==> src/rtl/simple_pkg.sv <==
// Shared definitions for the SIMPLE pipelined core: widths, the bubble
// instruction encoding and the fetch-stage state type.
package simple_pkg;

    localparam int PC_W   = 16;
    localparam int INST_W = 16;

    // class 11, opcode 1110: no RegWrite, no MemWrite, no Halt, Branch=111
    localparam logic [15:0] BUBBLE = 16'hC0E0;

    typedef enum logic {
        RUN    = 1'b0,
        HALTED = 1'b1
    } state_e;

endpackage

==> src/rtl/fetch_if_id_if.sv <==
// Fetch-stage bundle: hazard/branch controls in, instruction-memory bus and
// IF/ID slot out. The master side is the fetch stage itself.
interface fetch_if_id_if
    import simple_pkg::*;
#(
    parameter int PC_W   = simple_pkg::PC_W,
    parameter int INST_W = simple_pkg::INST_W
);

    logic              stall;
    logic              redirect;
    logic [PC_W-1:0]   redirect_pc;
    logic              halt_req;
    logic [PC_W-1:0]   imem_addr;
    logic              imem_en;
    logic [INST_W-1:0] imem_rdata;
    logic [INST_W-1:0] id_inst;
    logic [PC_W-1:0]   id_pc1;
    logic              id_valid;
    logic              halted;

    modport master (
        input  stall, redirect, redirect_pc, halt_req, imem_rdata,
        output imem_addr, imem_en, id_inst, id_pc1, id_valid, halted
    );

    modport slave (
        output stall, redirect, redirect_pc, halt_req, imem_rdata,
        input  imem_addr, imem_en, id_inst, id_pc1, id_valid, halted
    );

endinterface

==> src/rtl/fetch_if_id_pc_reg.sv <==
// PC register: selects the fetch address (redirect target or current PC)
// and loads fetch address + 1 whenever a fetch is issued.
module pc_reg
    import simple_pkg::*;
#(
    parameter int              PC_W     = simple_pkg::PC_W,
    parameter logic [PC_W-1:0] RESET_PC = '0
) (
    input  logic            clk,
    input  logic            rst,
    input  logic            redirect,
    input  logic            advance,
    input  logic [PC_W-1:0] redirect_pc,
    output logic [PC_W-1:0] pc,
    output logic [PC_W-1:0] fetch_addr
);

    logic [PC_W-1:0] pc_q;
    logic [PC_W-1:0] pc_d;

    always_comb begin
        fetch_addr = redirect ? redirect_pc : pc_q;
        pc_d       = pc_q;
        if (rst) begin
            pc_d = RESET_PC;
        end else if (advance) begin
            // modulo 2^PC_W by width truncation
            pc_d = fetch_addr + PC_W'(1);
        end
    end

    always_ff @(posedge clk) begin
        pc_q <= pc_d;
    end

    assign pc = pc_q;

endmodule

==> src/rtl/fetch_if_id.sv <==
// Instruction-fetch stage and IF/ID register: drives the synchronous imem,
// tracks the in-flight fetch and presents instructions to decode.
module fetch_if_id
    import simple_pkg::*;
#(
    parameter int              PC_W     = simple_pkg::PC_W,
    parameter int              INST_W   = simple_pkg::INST_W,
    parameter logic [PC_W-1:0] RESET_PC = '0
) (
    input  logic          clk,
    input  logic          rst,
    fetch_if_id_if.master bus
);

    localparam logic [INST_W-1:0] BUBBLE_W = INST_W'(BUBBLE);

    state_e            state_q, state_d;
    logic              pend_valid_q, pend_valid_d;
    logic [PC_W-1:0]   pend_pc_q, pend_pc_d;
    logic [INST_W-1:0] id_inst_q, id_inst_d;
    logic [PC_W-1:0]   id_pc1_q, id_pc1_d;
    logic              id_valid_q, id_valid_d;

    logic            running;
    logic            take_redirect;
    logic            do_halt;
    logic            do_normal;
    logic [PC_W-1:0] pc;
    logic [PC_W-1:0] fetch_addr;

    // Priority: rst > redirect > stall > halt_req > normal; HALTED ignores all but rst.
    assign running       = !rst && (state_q == RUN);
    assign take_redirect = running && bus.redirect;
    assign do_halt       = running && !bus.redirect && !bus.stall && bus.halt_req;
    assign do_normal     = running && !bus.redirect && !bus.stall && !bus.halt_req;

    pc_reg #(
        .PC_W     (PC_W),
        .RESET_PC (RESET_PC)
    ) u_pc_reg (
        .clk         (clk),
        .rst         (rst),
        .redirect    (take_redirect),
        .advance     (take_redirect || do_normal),
        .redirect_pc (bus.redirect_pc),
        .pc          (pc),
        .fetch_addr  (fetch_addr)
    );

    always_comb begin
        state_d      = state_q;
        pend_valid_d = pend_valid_q;
        pend_pc_d    = pend_pc_q;
        id_inst_d    = id_inst_q;
        id_pc1_d     = id_pc1_q;
        id_valid_d   = id_valid_q;

        if (rst) begin
            state_d      = RUN;
            pend_valid_d = 1'b0;
            pend_pc_d    = '0;
            id_inst_d    = BUBBLE_W;
            id_pc1_d     = '0;
            id_valid_d   = 1'b0;
        end else if (take_redirect) begin
            pend_valid_d = 1'b1;
            pend_pc_d    = bus.redirect_pc;
            id_inst_d    = BUBBLE_W;
            id_valid_d   = 1'b0;
        end else if (do_halt) begin
            state_d      = HALTED;
            pend_valid_d = 1'b0;
            id_inst_d    = BUBBLE_W;
            id_valid_d   = 1'b0;
        end else if (do_normal) begin
            pend_valid_d = 1'b1;
            pend_pc_d    = pc;
            id_inst_d    = pend_valid_q ? bus.imem_rdata : BUBBLE_W;
            id_pc1_d     = pend_pc_q + PC_W'(1);
            id_valid_d   = pend_valid_q;
        end
    end

    always_ff @(posedge clk) begin
        state_q      <= state_d;
        pend_valid_q <= pend_valid_d;
        pend_pc_q    <= pend_pc_d;
        id_inst_q    <= id_inst_d;
        id_pc1_q     <= id_pc1_d;
        id_valid_q   <= id_valid_d;
    end

    assign bus.imem_addr = fetch_addr;
    assign bus.imem_en   = take_redirect || do_normal;
    assign bus.id_inst   = id_inst_q;
    assign bus.id_pc1    = id_pc1_q;
    assign bus.id_valid  = id_valid_q;
    assign bus.halted    = (state_q == HALTED);

endmodule
==> src/flat_wrapper.sv <==
// flat-port wrapper written by rule: the top's interface ports become plain ports
module fetch_if_id_flat import simple_pkg::*;
#(
    parameter int              PC_W     = simple_pkg::PC_W,
    parameter int              INST_W   = simple_pkg::INST_W,
    parameter logic [PC_W-1:0] RESET_PC = '0
)
  (clk, rst, bus_stall, bus_redirect, bus_redirect_pc, bus_halt_req, bus_imem_rdata, bus_imem_addr, bus_imem_en, bus_id_inst, bus_id_pc1, bus_id_valid, bus_halted);
  fetch_if_id_if #(.PC_W(PC_W), .INST_W(INST_W)) bus_i ();
  input  logic clk;
  input  logic rst;
  input wire logic [$bits(bus_i.stall)-1:0] bus_stall;
  input wire logic [$bits(bus_i.redirect)-1:0] bus_redirect;
  input wire logic [$bits(bus_i.redirect_pc)-1:0] bus_redirect_pc;
  input wire logic [$bits(bus_i.halt_req)-1:0] bus_halt_req;
  input wire logic [$bits(bus_i.imem_rdata)-1:0] bus_imem_rdata;
  output wire logic [$bits(bus_i.imem_addr)-1:0] bus_imem_addr;
  output wire logic [$bits(bus_i.imem_en)-1:0] bus_imem_en;
  output wire logic [$bits(bus_i.id_inst)-1:0] bus_id_inst;
  output wire logic [$bits(bus_i.id_pc1)-1:0] bus_id_pc1;
  output wire logic [$bits(bus_i.id_valid)-1:0] bus_id_valid;
  output wire logic [$bits(bus_i.halted)-1:0] bus_halted;
  assign bus_i.stall = bus_stall;
  assign bus_i.redirect = bus_redirect;
  assign bus_i.redirect_pc = bus_redirect_pc;
  assign bus_i.halt_req = bus_halt_req;
  assign bus_i.imem_rdata = bus_imem_rdata;
  assign bus_imem_addr = bus_i.imem_addr;
  assign bus_imem_en = bus_i.imem_en;
  assign bus_id_inst = bus_i.id_inst;
  assign bus_id_pc1 = bus_i.id_pc1;
  assign bus_id_valid = bus_i.id_valid;
  assign bus_halted = bus_i.halted;
  fetch_if_id #(.PC_W(PC_W), .INST_W(INST_W), .RESET_PC(RESET_PC)) u_core (.clk(clk), .rst(rst), .bus(bus_i));
endmodule
==> config.mk <==
export PLATFORM = ihp-sg13g2
export DESIGN_NAME = fetch_if_id_flat
export DESIGN_NICKNAME = d
export VERILOG_FILES = /design/src/rtl/simple_pkg.sv /design/src/rtl/fetch_if_id_if.sv /design/src/rtl/fetch_if_id_pc_reg.sv /design/src/rtl/fetch_if_id.sv /design/src/flat_wrapper.sv
export SDC_FILE = /design/constraint.sdc
export NUM_CORES = 1
export LEC_CHECK = 0
export BUFFER_PORTS_ARGS = -buffer_cell sg13g2_buf_2
export CORE_MARGIN = 20
export CORE_UTILIZATION = 55
export CTS_CLUSTER_DIAMETER = 30
export DETAILED_ROUTE_END_ITERATION = 10
export MAX_ROUTING_LAYER = Metal4
export PLACE_DENSITY = 0.93
export SYNTH_ARGS = -nofsm -noshare
export SYNTH_HDL_FRONTEND = slang
export SYNTH_SLANG_ARGS = --single-unit
==> constraint.sdc <==
create_clock -name clk -period 2.2 [get_ports clk]
set_input_delay 0.44 -clock clk [delete_from_list [all_inputs] [get_ports clk]]
set_output_delay 0.44 -clock clk [all_outputs]
set_load 0.05 [all_outputs]
==> ihp-sg13g2_excerpts/config.mk <==
# Excerpt of ihp-sg13g2/config.mk
# The design's config.mk overrides what is set with ?=.
export DONT_USE_CELLS += \
sg13g2_lgcp_1 \
sg13g2_sighold \
sg13g2_slgcp_1 \
sg13g2_dfrbp_2
export IO_PLACER_V ?= Metal2
export IO_PLACER_H ?= Metal3
export CORE_MARGIN ?= 17.5
export PLACE_DENSITY ?= 0.65
export MIN_ROUTING_LAYER    ?= Metal2
export MAX_ROUTING_LAYER    ?= Metal5
==> ihp-sg13g2_excerpts/tech.lef <==
# Excerpt of ihp-sg13g2/lef/sg13g2_tech.lef
LAYER Metal1
  TYPE ROUTING ;
  DIRECTION HORIZONTAL ;
  PITCH 0.42 ;
  WIDTH 0.16 ;
END Metal1
LAYER Metal2
  TYPE ROUTING ;
  DIRECTION VERTICAL ;
  PITCH 0.48 ;
  WIDTH 0.20 ;
END Metal2
LAYER Metal3
  TYPE ROUTING ;
  DIRECTION HORIZONTAL ;
  PITCH 0.42 ;
  WIDTH 0.20 ;
END Metal3
LAYER Metal4
  TYPE ROUTING ;
  DIRECTION VERTICAL ;
  PITCH 0.48 ;
  WIDTH 0.20 ;
END Metal4
LAYER Metal5
  TYPE ROUTING ;
  DIRECTION HORIZONTAL ;
  PITCH 0.42 ;
  WIDTH 0.20 ;
END Metal5
# Excerpt of ihp-sg13g2/lef/sg13g2_stdcell.lef
SITE CoreSite
  CLASS CORE ;
  SIZE 0.48 BY 3.78 ;
END CoreSite
==> ihp-sg13g2_excerpts/setRC.tcl <==
# Excerpt of ihp-sg13g2/setRC.tcl
# Resistance in kohm and capacitance in pF, per um of wire. Final timing uses extracted values instead.
set_layer_rc -layer Metal2 -resistance 2.53519E-03 -capacitance 1.69121E-04
set_layer_rc -layer Metal3 -resistance 1.54329E-03 -capacitance 1.82832E-04
set_layer_rc -layer Metal4 -resistance 6.31424E-04 -capacitance 1.66454E-04
set_layer_rc -layer Metal5 -resistance 6.84051E-04 -capacitance 8.57431E-05
set_wire_rc -signal -resistance 2.07259E-03 -capacitance 1.73072E-04
set_wire_rc -clock -resistance 2.48603E-03 -capacitance 1.44812E-04
==> ihp-sg13g2_excerpts/cells.lib <==
/* Excerpt of the cell library that the flow read, with its values unchanged. Cells: for some kinds
   of gate, the type with the most total area after synthesis of the first run. It also covers part
   of the worst setup path after layout of the first run. Some of that path's arcs have their delay
   table, with only the index points near the path's slews and loads. Where several tables fit an
   arc's edges, the slowest sets its delay; tables that set no delay on this path are left out.
   Everything else is left out. */
/* ihp-sg13g2/lib/sg13g2_stdcell_typ_1p20V_25C.lib */
library (sg13g2_stdcell_typ_1p20V_25C) {
  delay_model : table_lookup;
  capacitive_load_unit (1,pf);
  leakage_power_unit : "1pW";
  time_unit : "1ns";
  voltage_unit : "1V";
  nom_temperature : 25;
  nom_voltage : 1.2;
  operating_conditions (sg13g2_stdcell_typ_1p20V_25C) {
    process : 1;
    temperature : 25;
    voltage : 1.2;
  }
  lu_table_template (TIMING_DELAY_7x7ds1) {
    variable_1 : input_net_transition;
    variable_2 : total_output_net_capacitance;
  }
  cell (sg13g2_a21oi_1) {
    area : 9.072;
    cell_leakage_power : 114.477;
    pin (Y) {
      direction : "output";
      function : "!((A1*A2)+B1)";
      max_capacitance : 0.3;
    }
    pin (A1) {
      direction : "input";
      capacitance : 0.00301392;
    }
    pin (A2) {
      direction : "input";
      capacitance : 0.00304949;
    }
    pin (B1) {
      direction : "input";
      capacitance : 0.00287829;
    }
  }
  cell (sg13g2_buf_2) {
    area : 9.072;
    pin (X) {
      direction : "output";
      function : "A";
      max_capacitance : 0.6;
      timing () {
        related_pin : "A";
        timing_sense : positive_unate;
        timing_type : combinational;
        cell_fall (TIMING_DELAY_7x7ds1) {
          index_1 ("0.0186, 0.0966");
          index_2 ("0.001, 0.0468, 0.078, 0.1296");
          values ( \
            "0.0610477, 0.122568, 0.157706, 0.215185", \
            "0.0973287, 0.160149, 0.195372, 0.252816" \
          );
        }
      }
    }
    pin (A) {
      direction : "input";
      capacitance : 0.00261926;
    }
  }
  cell (sg13g2_dfrbpq_1) {
    area : 48.9888;
    cell_leakage_power : 510.516;
    pin (Q) {
      direction : "output";
      function : "IQ";
      max_capacitance : 0.3;
      timing () {
        related_pin : "CLK";
        timing_sense : non_unate;
        timing_type : rising_edge;
        cell_fall (TIMING_DELAY_7x7ds1) {
          index_1 ("0.0186, 0.0966, 0.174");
          index_2 ("0.0234, 0.039, 0.0648");
          values ( \
            "0.209118, 0.243731, 0.300859", \
            "0.246853, 0.281603, 0.338701", \
            "0.272107, 0.306819, 0.363899" \
          );
        }
      }
    }
    pin (CLK) {
      direction : "input";
      capacitance : 0.00276968;
    }
    pin (D) {
      direction : "input";
      capacitance : 0.00141962;
    }
    pin (RESET_B) {
      direction : "input";
      capacitance : 0.00508666;
    }
    ff (IQ,IQN) {
      clear : "RESET_B'";
      clocked_on : "CLK";
      next_state : "D";
    }
  }
  cell (sg13g2_mux2_1) {
    area : 18.144;
    pin (X) {
      direction : "output";
      function : "(!S*A0)+(S*A1)";
      max_capacitance : 0.3;
      timing () {
        related_pin : "S";
        timing_sense : negative_unate;
        timing_type : combinational;
        when : "(A0 * !A1)";
        cell_fall (TIMING_DELAY_7x7ds1) {
          index_1 ("0.0186, 0.0966, 0.174, 0.3294");
          index_2 ("0.001, 0.0234");
          values ( \
            "0.138607, 0.204684", \
            "0.171992, 0.237997", \
            "0.193266, 0.259153", \
            "0.223782, 0.289763" \
          );
        }
      }
    }
    pin (A0) {
      direction : "input";
      capacitance : 0.00278055;
    }
    pin (A1) {
      direction : "input";
      capacitance : 0.00288461;
    }
    pin (S) {
      direction : "input";
      capacitance : 0.00505031;
    }
  }
  cell (sg13g2_nand3_1) {
    area : 9.072;
    cell_leakage_power : 87.1848;
    pin (Y) {
      direction : "output";
      function : "!(A*B*C)";
      max_capacitance : 0.3;
    }
    pin (A) {
      direction : "input";
      capacitance : 0.00287977;
    }
    pin (B) {
      direction : "input";
      capacitance : 0.00300949;
    }
    pin (C) {
      direction : "input";
      capacitance : 0.00297917;
    }
  }
  cell (sg13g2_nor2_1) {
    area : 7.2576;
    cell_leakage_power : 82.9235;
    pin (Y) {
      direction : "output";
      function : "!(A+B)";
      max_capacitance : 0.3;
    }
    pin (A) {
      direction : "input";
      capacitance : 0.00304068;
    }
    pin (B) {
      direction : "input";
      capacitance : 0.00291906;
    }
  }
  cell (sg13g2_nor2_2) {
    area : 10.8864;
    pin (Y) {
      direction : "output";
      function : "!(A+B)";
      max_capacitance : 0.3;
      timing () {
        related_pin : "B";
        timing_sense : negative_unate;
        timing_type : combinational;
        cell_rise (TIMING_DELAY_7x7ds1) {
          index_1 ("0.0186, 0.0966, 0.174");
          index_2 ("0.001, 0.0234, 0.039");
          values ( \
            "0.0310609, 0.0993172, 0.144975", \
            "0.0515849, 0.133242, 0.179925", \
            "0.062146, 0.161613, 0.212425" \
          );
        }
      }
    }
    pin (A) {
      direction : "input";
      capacitance : 0.00580332;
    }
    pin (B) {
      direction : "input";
      capacitance : 0.00560432;
    }
  }
  cell (sg13g2_or2_1) {
    area : 9.072;
    pin (X) {
      direction : "output";
      function : "(A+B)";
      max_capacitance : 0.3;
      timing () {
        related_pin : "A";
        timing_sense : positive_unate;
        timing_type : combinational;
        cell_fall (TIMING_DELAY_7x7ds1) {
          index_1 ("0.0186, 0.0966, 0.174");
          index_2 ("0.001, 0.0234, 0.039, 0.0648");
          values ( \
            "0.0927283, 0.157376, 0.193404, 0.251186", \
            "0.122088, 0.187558, 0.223618, 0.281505", \
            "0.142595, 0.209748, 0.246085, 0.304107" \
          );
        }
      }
    }
    pin (A) {
      direction : "input";
      capacitance : 0.00246875;
    }
    pin (B) {
      direction : "input";
      capacitance : 0.00229712;
    }
  }
}
# --- The excerpt's cells in the synthesized netlist of the first run ---
synth_cell_usage:
  columns: ["cell", "n", "total_area_um2"]
  rows:
  - ["dfrbpq_1", 67, 3282.2]
  - ["nor2_1", 64, 464.5]
  - ["nand3_1", 34, 308.4]
  - ["a21oi_1", 33, 299.4]
  - ["mux2_1", 7, 127.0]
  - ["buf_2", 5, 45.4]
  - ["or2_1", 4, 36.3]
  - ["nor2_2", 2, 21.8]
  - ["types not in the excerpt (24)", 184, 1910.6]
  - ["total", 400, 6495.6]

# --- Worst setup path after layout of the first run, arc by arc ---
# Extracted parasitics: loads include the wires, and delays are computed at the effective capacitance, not at the whole load.
layout_path_start:
  kind: "register to output"
  launch_clock_arrival_ns: 0.3298
layout_path_arcs:
  columns: ["cell", "arc", "edges", "wire_delay_in_ns", "input_slew_ns", "load_cap_pF", "cell_delay_ns", "out_arrival_ns"]
  rows:
  - ["dfrbpq_1", "CLK to Q", "rise to fall", 0.0000, 0.0316, 0.0336, 0.2377, 0.5675]
  - ["or2_1", "A to X", "fall to fall", 0.0007, 0.1085, 0.0239, 0.1919, 0.7601]
  - ["nor2_2", "B to Y", "fall to rise", 0.0002, 0.0866, 0.0359, 0.1660, 0.9264]
  - ["buf_2", "A to X", "rise to rise", 0.0004, 0.1641, 0.0573, 0.2013, 1.1282]
  - ["mux2_1", "S to X", "rise to fall", 0.0009, 0.1240, 0.0186, 0.2312, 1.3603]
  - ["buf_2", "A to X", "fall to fall", 0.0002, 0.0813, 0.0535, 0.1599, 1.5203]
layout_capture:
  arrival_ns: 1.5210
  required_time_ns: 1.7600
  path_slack_ns: 0.2390

==> results of run 1 <==
==> kinds of logic after synthesis <==
family	synth area share, %
flip-flops	50.53
AND/OR/NAND/NOR	26.26
multiplexers	4.106
AO/OA/AOI/OAI	9.525
XOR/XNOR	5.363
other	0.1117
buffers and inverters	4.106
==> layer usage <==
| metal | up-vias | wire length [um] |
|---|---|---|
| Metal5 | - | 0 |
| Metal4 | 0 | 357 |
| Metal3 | 72 | 6121 |
| Metal2 | 1453 | 6748 |
| Metal1 | 1729 | - |
==> synth_stat cells <==
| cell type | n | area share, % |
|---|---|---|
| a21o_1 | 5 | 0.98 |
| a21oi_1 | 33 | 4.6 |
| a21oi_2 | 2 | 0.45 |
| and2_1 | 3 | 0.42 |
| and3_1 | 7 | 1.4 |
| and4_1 | 3 | 0.67 |
| buf_1 | 19 | 2.1 |
| buf_2 | 5 | 0.70 |
| buf_4 | 1 | 0.22 |
| buf_8 | 1 | 0.36 |
| dfrbpq_1 | 67 | 51 |
| inv_1 | 7 | 0.59 |
| inv_2 | 1 | 0.11 |
| mux2_1 | 7 | 2.0 |
| mux2_2 | 7 | 2.2 |
| nand2_1 | 28 | 3.1 |
| nand2b_1 | 3 | 0.42 |
| nand3_1 | 34 | 4.7 |
| nand3b_1 | 5 | 0.98 |
| nand4_1 | 6 | 1.0 |
| nor2_1 | 64 | 7.2 |
| nor2_2 | 2 | 0.34 |
| nor3_1 | 31 | 4.3 |
| nor3_2 | 1 | 0.25 |
| nor4_1 | 2 | 0.34 |
| nor4_2 | 1 | 0.34 |
| o21ai_1 | 25 | 3.5 |
| or2_1 | 4 | 0.56 |
| or4_1 | 1 | 0.22 |
| tiehi | 1 | 0.11 |
| xnor2_1 | 11 | 2.5 |
| xor2_1 | 13 | 2.9 |
==> per-stage QoR <==
stage / instance area [um2] / power, mW / utilization [%]
2_1_floorplan: 6975 / 1.951 / -
3_3_place_gp: 7791 / 2.038 / 67.86
5_1_grt: 8254 / 3.042 / 71.89
6_report: 8254 / 2.948 / 71.89
3_5_place_dp: 7791 / 2.048 / 67.86
4_1_cts: 8254 / 2.961 / 71.89
==> power breakdown <==
part           switching (mW)  internal [mW]  total (mW)
Sequential             0.0320           1.70        1.73
Clock                   0.346          0.565       0.911
Combinational           0.197          0.107       0.304
Total                   0.575           2.37        2.95
==> layout make-up <==
| class | count | area, um2 |
|---|---|---|
| clock buffer | 17 | 391.9 |
| fill | 539 | 3228 |
| multi-input combinational | 298 | 2939 |
| tie | 67 | 486.3 |
| timing repair buffer | 121 | 1038 |
| sequential | 67 | 3282 |
| inverter | 8 | 45.36 |
| clock inverter | 13 | 70.76 |
==> cells in the final DEF, fill, tap and decap left out, drive strengths merged, types with 6 or more instances in the layout <==
| cell type | instances |
|---|---|
| buf | 138 |
| dfrbpq | 67 |
| tiehi | 67 |
| nor2 | 66 |
| a21oi | 35 |
| nand3 | 34 |
| nor3 | 32 |
| nand2 | 28 |
| o21ai | 25 |
| inv | 21 |
| mux2 | 14 |
| xor2 | 13 |
| xnor2 | 11 |
| and3 | 7 |
| nand4 | 6 |
==> how the worst max path moves through the flow <==
| stage | startpoint | end | slack [ns] | cells past startpoint |
|---|---|---|---|---|
| 2_1_floorplan | rst | bus_imem_addr[5] | 0.56 | 5 |
| 3_3_place_gp | rst | bus_imem_addr[7] | 0.37 | 6 |
| 3_5_place_dp | rst | bus_imem_addr[11] | 0.34 | 6 |
| 4_1_cts | u_core.bus.halted | bus_imem_addr[11] | 0.23 | 5 |
| 5_1_grt | u_core.bus.halted | bus_imem_addr[11] | 0.15 | 5 |
| 6_report | u_core.bus.halted | bus_imem_addr[15] | 0.24 | 5 |
==> worst max-delay path: cells and delay by family, from the launching register on <==
family | cells | cell delay [ns]
buf+inv | 2 | 0.36
flops | 1 | 0.24
mux | 1 | 0.23
simple gates | 2 | 0.36
==> results.py, run 1 <==
metrics = {
    "floorplanning": {
        "core_mm2": 0.01148,
        "die_y_um": 148.7,
        "die_width_um": 148.7,
        "ios": 88,
        "dieArea_mm2": 0.02210,
        "initial_core_util_pct": 56.57,
        "fp-row-count": 28,
        "taps": 0,
    },
    "status": {
        "violations": "max-fanout violations",
        "status": "finished with violations",
    },
    "place": {
        "dp_cells": 561,
        "dp_hpwl_um": 10740,
        "place_ws_ns": 0.3424,
        "port_buffers": 87,
        "place.gp.congestion": 0.6890,
    },
    "cts": {
        "ctsResizeCount": 0,
        "clock_tree.buffer_depth": 2,
        "cts_setup_buffers": 0,
        "clock_latency_ns": 0.34,
        "cts-buffers-inserted": 17,
        "cts_tree": "built",
        "htree_levels": 4,
        "cts.clk_slew.worst_paths_ns": 0.03,
        "cts-root-buf": "buf_4",
        "cts.sinks": 67,
        "ctsHoldBuffers": 0,
    },
    "worst_setup_path": {
        "cp-start-kind": "flip-flop",
        "path_cells": "or2_1 > nor2_2 > buf_2 > mux2_1 > buf_2",
        "reg2reg_to": "u_core.u_pc_reg.pc[11]",
        "rrSetupSlack_ns": 0.58,
        "cp_slowest_cell": "dfrbpq_1",
        "reg2reg_from": "u_core.bus.halted",
        "crit_path_max_incr_delay_ns": 0.24,
        "crit_path_frequent_cell": "buf_2",
        "required_ns": 1.76,
        "worst-path-max-fanout": 8,
        "worst_ep_arrival_time_ns": 1.52,
        "reg2reg_depth": 8,
        "critical_path_class": "flip-flop to output pin",
        "endpoint_kind": "output pin",
    },
    "layout": {
        "drive_gt1_share_pct": 20.14,
        "layout.nets": 617,
        "area_growth_pct": 27.07,
        "finalNonFillerCells": 591,
        "n_antenna_cell": 0,
    },
    "power": {
        "power_density_mw_per_mm2": 357.2,
        "p_leak_nw": 247.0,
        "ir_worst_vdd_uv": 8059,
    },
    "timing": {
        "whs_ns": 0.2878,
        "relSlewSlack_pct": 89.95,
        "fin_ws_ns": 0.2390,
        "skew_ns": 0.005958,
        "fin_tns_setup_ns": 0,
        "finalSetupViolations": 0,
        "period_needed_ns": 1.961,
        "rsz0062_at_grt": "false",
        "hold_viol_final": 0,
        "drv_fanout": 1,
        "tightestPinTransition_ns": 0.2519,
        "maxSlewViolCount": 0,
        "max_freq_ghz": 0.5099,
        "min_period_over_period_pct": 89.14,
    },
    "routing": {
        "routed_wl_um": 13230,
        "wl_per_cell_um": 22.38,
        "drc_errors": 0,
        "viasPerCell": 5.506,
        "first_pass_iters": 4,
        "drt_iter0_drc": 197,
        "vias": 3254,
        "postRouteAntennaNets": 0,
    },
    "global_route": {
        "grt_pass1_vias": 3303,
        "grt-ovfl-total": 0,
        "grt_use_total_pct": 11.52,
        "gr-usage-metal2_pct": 20.26,
        "use_metal4_pct": 0,
        "grt_first_pass_wirelength_um": 20640,
        "grt_start_max_net_pins": 17,
        "busiest_layer": "Metal2",
        "antenna_found_initial": 0,
        "metal3_usage_pct": 13.62,
    },
    "logic_synthesis": {
        "syn_inst": 400,
        "post_synth.cell_area_avg_um2": 16.24,
        "yosys_warnings": 1,
        "synth_area_mm2": 0.006496,
        "yosysUniqueCellTypes": 32,
        "ys_ff_latch": 67,
        "yosysSeqAreaShare_pct": 50.53,
    },
    "min_path": {
        "hold_class": "input pin to flip-flop",
        "min_path_cells": 3,
        "hp-start": "bus_imem_rdata[4]",
        "hold_end": "u_core.bus.id_inst[4]",
    },
    "run": {
        "maxCapViolations": 0,
    },
}
No activity file was read; power rests on OpenSTA's default activity.
==> run 2, diff against run 1 <==
Settings changed: CORE_UTILIZATION 55 to 59, PLACE_DENSITY 0.93 to 0.95.
==> run 2 against run 1 <==
  * The flow still finishes with violations (max-fanout violations)
  * Clock skew down 0.0013 ns
  * Combinational power about the same
  * Register-to-register slack worse by 0.04 ns
  * Global-route usage up 1.1 points
  * Setup slack worse by 0.11 ns
  * Final cell count unchanged
  * Clock-buffer cell count unchanged
  * Routed wire length up 4.3%
==> results.py, run 2 (synthesis results as in run 1) <==
metrics = {
    "place": {
        "dp_cells": 561,
        "port_buffers": 87,
        "dp_hpwl_um": 11020,
        "place.gp.congestion": 0.7204,
    },
    "worst_setup_path": {
        "worst-path-max-fanout": 8,
        "reg2reg_depth": 9,
        "worst_ep_arrival_time_ns": 1.63,
        "required_ns": 1.76,
        "cp-startpoint": "u_core.bus.halted",
        "endpoint_kind": "output pin",
        "cp-start-kind": "flip-flop",
        "rrSetupSlack_ns": 0.54,
        "reg2reg_to": "u_core.u_pc_reg.pc[12]",
        "critical_path_class": "flip-flop to output pin",
        "reg2reg_from": "u_core.bus.halted",
    },
    "cts": {
        "htree_levels": 4,
        "cts_tree": "built",
        "cts.clk_slew.worst_paths_ns": 0.03,
        "clock_latency_ns": 0.33,
        "cts-buffers-inserted": 17,
        "cts_setup_buffers": 0,
        "ctsResizeCount": 0,
        "cts-root-buf": "buf_4",
        "ctsHoldBuffers": 0,
        "cts.sinks": 67,
        "clock_tree.buffer_depth": 2,
    },
    "floorplanning": {
        "die_width_um": 144.9,
        "core_mm2": 0.01068,
        "initial_core_util_pct": 60.82,
        "ios": 88,
        "dieArea_mm2": 0.02100,
        "taps": 0,
        "fp-row-count": 27,
        "die_y_um": 144.9,
    },
    "layout": {
        "nFillCells": 460,
        "final-seq-area_mm2": 0.003282,
        "final_common_cell": "buf_2",
        "multi_input_area_mm2": 0.002939,
        "drive_gt1_share_pct": 19.97,
        "final_cell_mix": "buf_2 (87), dfrbpq_1 (67), tiehi (67)",
        "layout.nets": 617,
        "finalNonFillerCells": 591,
        "area_growth_pct": 27.04,
        "n_antenna_cell": 0,
    },
    "routing": {
        "viasPerCell": 5.707,
        "postRouteAntennaNets": 0,
        "drc_errors": 0,
        "wl_per_cell_um": 23.35,
        "first_pass_iters": 4,
        "drt_iter0_drc": 290,
        "vias": 3373,
        "routed_wl_um": 13800,
    },
    "power": {
        "p_comb_share_pct": 10.4,
        "ir_worst_vdd_uv": 2949,
        "swShare_pct": 19.87,
        "clockPowerShare_pct": 31.2,
        "p_leak_nw": 200.3,
        "netSwitchingPower_mw": 0.5885,
        "power_frac_seq_pct": 58.5,
        "p_int_mw": 2.373,
        "power_density_mw_per_mm2": 358.9,
    },
    "timing": {
        "relSlewSlack_pct": 90.19,
        "min_period_over_period_pct": 94.06,
        "fin_tns_setup_ns": 0,
        "rsz0062_at_grt": "false",
        "hold_viol_final": 0,
        "tightestPinTransition_ns": 0.2459,
        "skew_ns": 0.004704,
        "maxSlewViolCount": 0,
        "finalSetupViolations": 0,
        "drv_fanout": 1,
        "max_freq_ghz": 0.4833,
        "period_needed_ns": 2.069,
    },
    "global_route": {
        "grt_pass1_vias": 3436,
        "grt_start_max_net_pins": 17,
        "grt-ovfl-total": 0,
        "grt_use_total_pct": 12.63,
        "antenna_found_initial": 0,
        "grt_first_pass_wirelength_um": 22000,
    },
    "min_path": {
        "min_path_cells": 2,
        "hold_class": "flip-flop to flip-flop",
        "hold_end": "u_core.bus.id_inst[4]",
        "hp-start": "u_core.bus.id_inst[4]",
    },
    "status": {
        "violations": "max-fanout violations",
        "status": "finished with violations",
    },
    "run": {
        "maxCapViolations": 0,
    },
}
==> run 2: cell count changes in the layout (fill, tap and decap cells not counted) <==
| cell | delta |
|---|---|
| buf_2 | -1 |
| buf_1 | +1 |
==> run 2: critical path, stage by stage (launching register included) <==
cell and delay [ns]:
dfrbpq_1 0.23, or2_1 0.19, nor2_2 0.17, buf_1 0.27
mux2_1 0.26, buf_2 0.16
==> run 2: area by class of cell <==
type                       count  area share [%]
clock buffer                  17           4.749
clock inverter                13          0.8575
inverter                       8          0.5497
multi-input combinational    298           35.62
sequential                    67           39.78
tie                           67           5.893
timing repair buffer         121           12.55
==> run 2: stage by stage <==
step / hold WS (ns) / utilization [%] / instance area, um2 / total power, mW / setup WS (ns)
detailed placement: 0.2847 / 72.94 / 7789 / 2.048 / 0.2131
floorplan: 0.2662 / - / 6975 / 1.951 / 0.5605
CTS: 0.2926 / 77.27 / 8252 / 2.967 / 0.1295
global route: 0.2828 / 77.27 / 8252 / 3.056 / 0.03025
global placement: 0.2805 / 72.94 / 7789 / 2.036 / 0.2758
finish: 0.2955 / 77.27 / 8252 / 2.961 / 0.1307
==> run 2: worst max path at each step <==
stage	to	slack, ns	cells past startpoint
3_5_place_dp	bus_imem_addr[7]	0.21	6
4_1_cts	bus_imem_addr[11]	0.13	5
6_report	bus_imem_addr[11]	0.13	5
5_1_grt	bus_imem_addr[11]	0.03	5
3_3_place_gp	bus_imem_addr[7]	0.28	6
2_1_floorplan	bus_imem_addr[5]	0.56	5
==> run 2: routing by layer <==
metal	global-route usage, %	up-vias	share of wire, %	wire length (um)
Metal5	-	-	0	0
Metal4	0	0	3.8	523
Metal1	-	1736	-	-
Metal2	24.17	1515	54	7383
Metal3	13.45	122	43	5890
==> run 2: power groups by stage <==
stage	clock, mW	combinational (mW)	sequential [mW]
after floorplan	0	0.197	1.75
after global placement	0	0.292	1.74
after detailed placement	0	0.301	1.75
final	0.923	0.307	1.73
after global routing	0.989	0.333	1.73
after CTS	0.932	0.304	1.73
==> run 3, diff against run 2 <==
Settings changed: RECOVER_POWER set to 100.
==> run 3 against run 2 <==
  * The run still ends with max-fanout violations unresolved
  * Clock power about the same
  * Maximum frequency up 0.46%
  * First-iteration DRC count decreased by 3.1%
  * Via count barely moved
  * Register-to-register slack better by 0.02 ns
  * Final cell count stayed put
  * Clock skew hardly changed
  * Largest power group unchanged
  * Combinational power fell by 2%
==> results.py, run 3 (synthesis results as in run 1) <==
metrics = {
    "floorplanning": {
        "initial_core_util_pct": 60.82,
        "die_y_um": 144.9,
        "die_width_um": 144.9,
        "ios": 88,
        "dieArea_mm2": 0.02100,
        "core_mm2": 0.01068,
        "taps": 0,
        "fp-row-count": 27,
    },
    "timing": {
        "finalSetupViolations": 0,
        "relSlewSlack_pct": 89.59,
        "rsz0062_at_grt": "false",
        "whs_ns": 0.2949,
        "min_period_over_period_pct": 93.62,
        "skew_ns": 0.004814,
        "tightestPinTransition_ns": 0.2609,
        "hold_viol_final": 0,
        "maxSlewViolCount": 0,
        "period_needed_ns": 2.060,
        "max_freq_ghz": 0.4855,
        "fin_tns_setup_ns": 0,
        "drv_fanout": 1,
    },
    "worst_setup_path": {
        "cp-start-kind": "flip-flop",
        "cp_num_buf_inv": 2,
        "critical_path_class": "flip-flop to output pin",
        "cp_slowest_cell": "buf_1",
        "required_ns": 1.76,
        "worst_ep_arrival_time_ns": 1.62,
        "crit_path_max_incr_delay_ns": 0.27,
        "worst-path-max-fanout": 8,
        "path_cells": "or2_1 > nor2_2 > buf_1 > mux2_1 > buf_2",
        "endpoint_kind": "output pin",
        "cpLargestDelayFamily": "buffers and inverters",
    },
    "global_route": {
        "grt-ovfl-total": 0,
        "antenna_found_initial": 0,
        "grt_use_total_pct": 12.63,
        "grt_pass1_vias": 3436,
        "grt_start_max_net_pins": 17,
        "grt_first_pass_wirelength_um": 22000,
    },
    "place": {
        "dp_hpwl_um": 11020,
        "port_buffers": 87,
        "place.gp.congestion": 0.7204,
    },
    "run": {
        "maxCapViolations": 0,
    },
    "cts": {
        "cts_setup_buffers": 0,
        "cts-root-buf": "buf_4",
        "ctsHoldBuffers": 0,
        "cts_tree": "built",
        "clock_latency_ns": 0.33,
        "ctsResizeCount": 0,
        "cts.clk_slew.worst_paths_ns": 0.03,
        "htree_levels": 4,
        "cts.sinks": 67,
        "clock_tree.buffer_depth": 2,
        "cts-buffers-inserted": 17,
    },
    "power": {
        "power_density_mw_per_mm2": 361.8,
        "p_leak_nw": 199.2,
        "power_mw": 2.954,
        "ir_worst_vdd_uv": 2963,
    },
    "status": {
        "status": "finished with violations",
        "violations": "max-fanout violations",
    },
    "routing": {
        "postRouteAntennaNets": 0,
        "wl_per_cell_um": 23.23,
        "drc_errors": 0,
        "viasPerCell": 5.711,
        "first_pass_iters": 4,
        "vias": 3375,
        "routed_wl_um": 13730,
        "drt_iter0_drc": 281,
    },
    "layout": {
        "layout.nets": 617,
        "nFillCells": 478,
        "n_antenna_cell": 0,
        "drive_gt1_share_pct": 12.01,
        "final_common_cell": "buf_1",
        "area_growth_pct": 25.70,
        "final_cell_mix": "buf_1 (76), dfrbpq_1 (67), tiehi (67)",
    },
    "min_path": {
        "hold_class": "flip-flop to flip-flop",
    },
}
[run 3: worst min-delay path, stage by stage, from the launching register on]
cell and delay (ns):
dfrbpq_1 0.17, nand2_1 0.03, a21oi_1 0.05
[run 3: final timing paths]
check / slack [ns] / start / endpoint / depth (start not counted)
worst max-delay path: 0.14 / u_core.bus.halted / bus_imem_addr[11] / 5
worst min-delay path: 0.29 / u_core.bus.id_inst[4] / u_core.bus.id_inst[4] / 2
worst max register to register: 0.56 / u_core.bus.halted / u_core.u_pc_reg.pc[12] / 9
worst min register to register: 0.29 / u_core.bus.id_inst[4] / u_core.bus.id_inst[4] / 2
[run 3: stage by stage]
| stage | worst slack, ns | util [%] | cell area (um2) | cells |
|---|---|---|---|---|
| 2_1_floorplan | 0.5605 | - | 6975 | 466 |
| 6_report | 0.1403 | 76.45 | 8165 | 591 |
| 3_3_place_gp | 0.2758 | 72.94 | 7789 | 561 |
| 5_1_grt | 0.04075 | 76.45 | 8165 | 591 |
| 3_5_place_dp | 0.2131 | 72.94 | 7789 | 561 |
| 4_1_cts | 0.1295 | 77.27 | 8252 | 591 |
[run 3: area by class of cell]
| type | count | area, um2 | share of cell area, % |
|---|---|---|---|
| Clock inverter | 13 | 70.76 | 0.8667 |
| Inverter | 8 | 43.55 | 0.5333 |
| Timing Repair Buffer | 121 | 959.8 | 11.76 |
| Sequential cell | 67 | 3282 | 40.20 |
| Tie cell | 67 | 486.3 | 5.956 |
| Clock buffer | 17 | 391.9 | 4.800 |
| Multi-Input combinational cell | 298 | 2930 | 35.89 |
[run 3: per-layer routing]
metal   routed length [um]  vias up  GRT usage (%)
Metal1                   -     1739              -
Metal2                7442     1519          24.17
Metal3                5840      117          13.45
Metal4                 445        0              0
Metal5                   0        -              -
[run 3: where the power goes]
group / switching [mW] / total, mW / internal [mW]
registers: 0.0307 / 1.73 / 1.70
logic: 0.200 / 0.301 / 0.101
clock network: 0.356 / 0.921 / 0.565
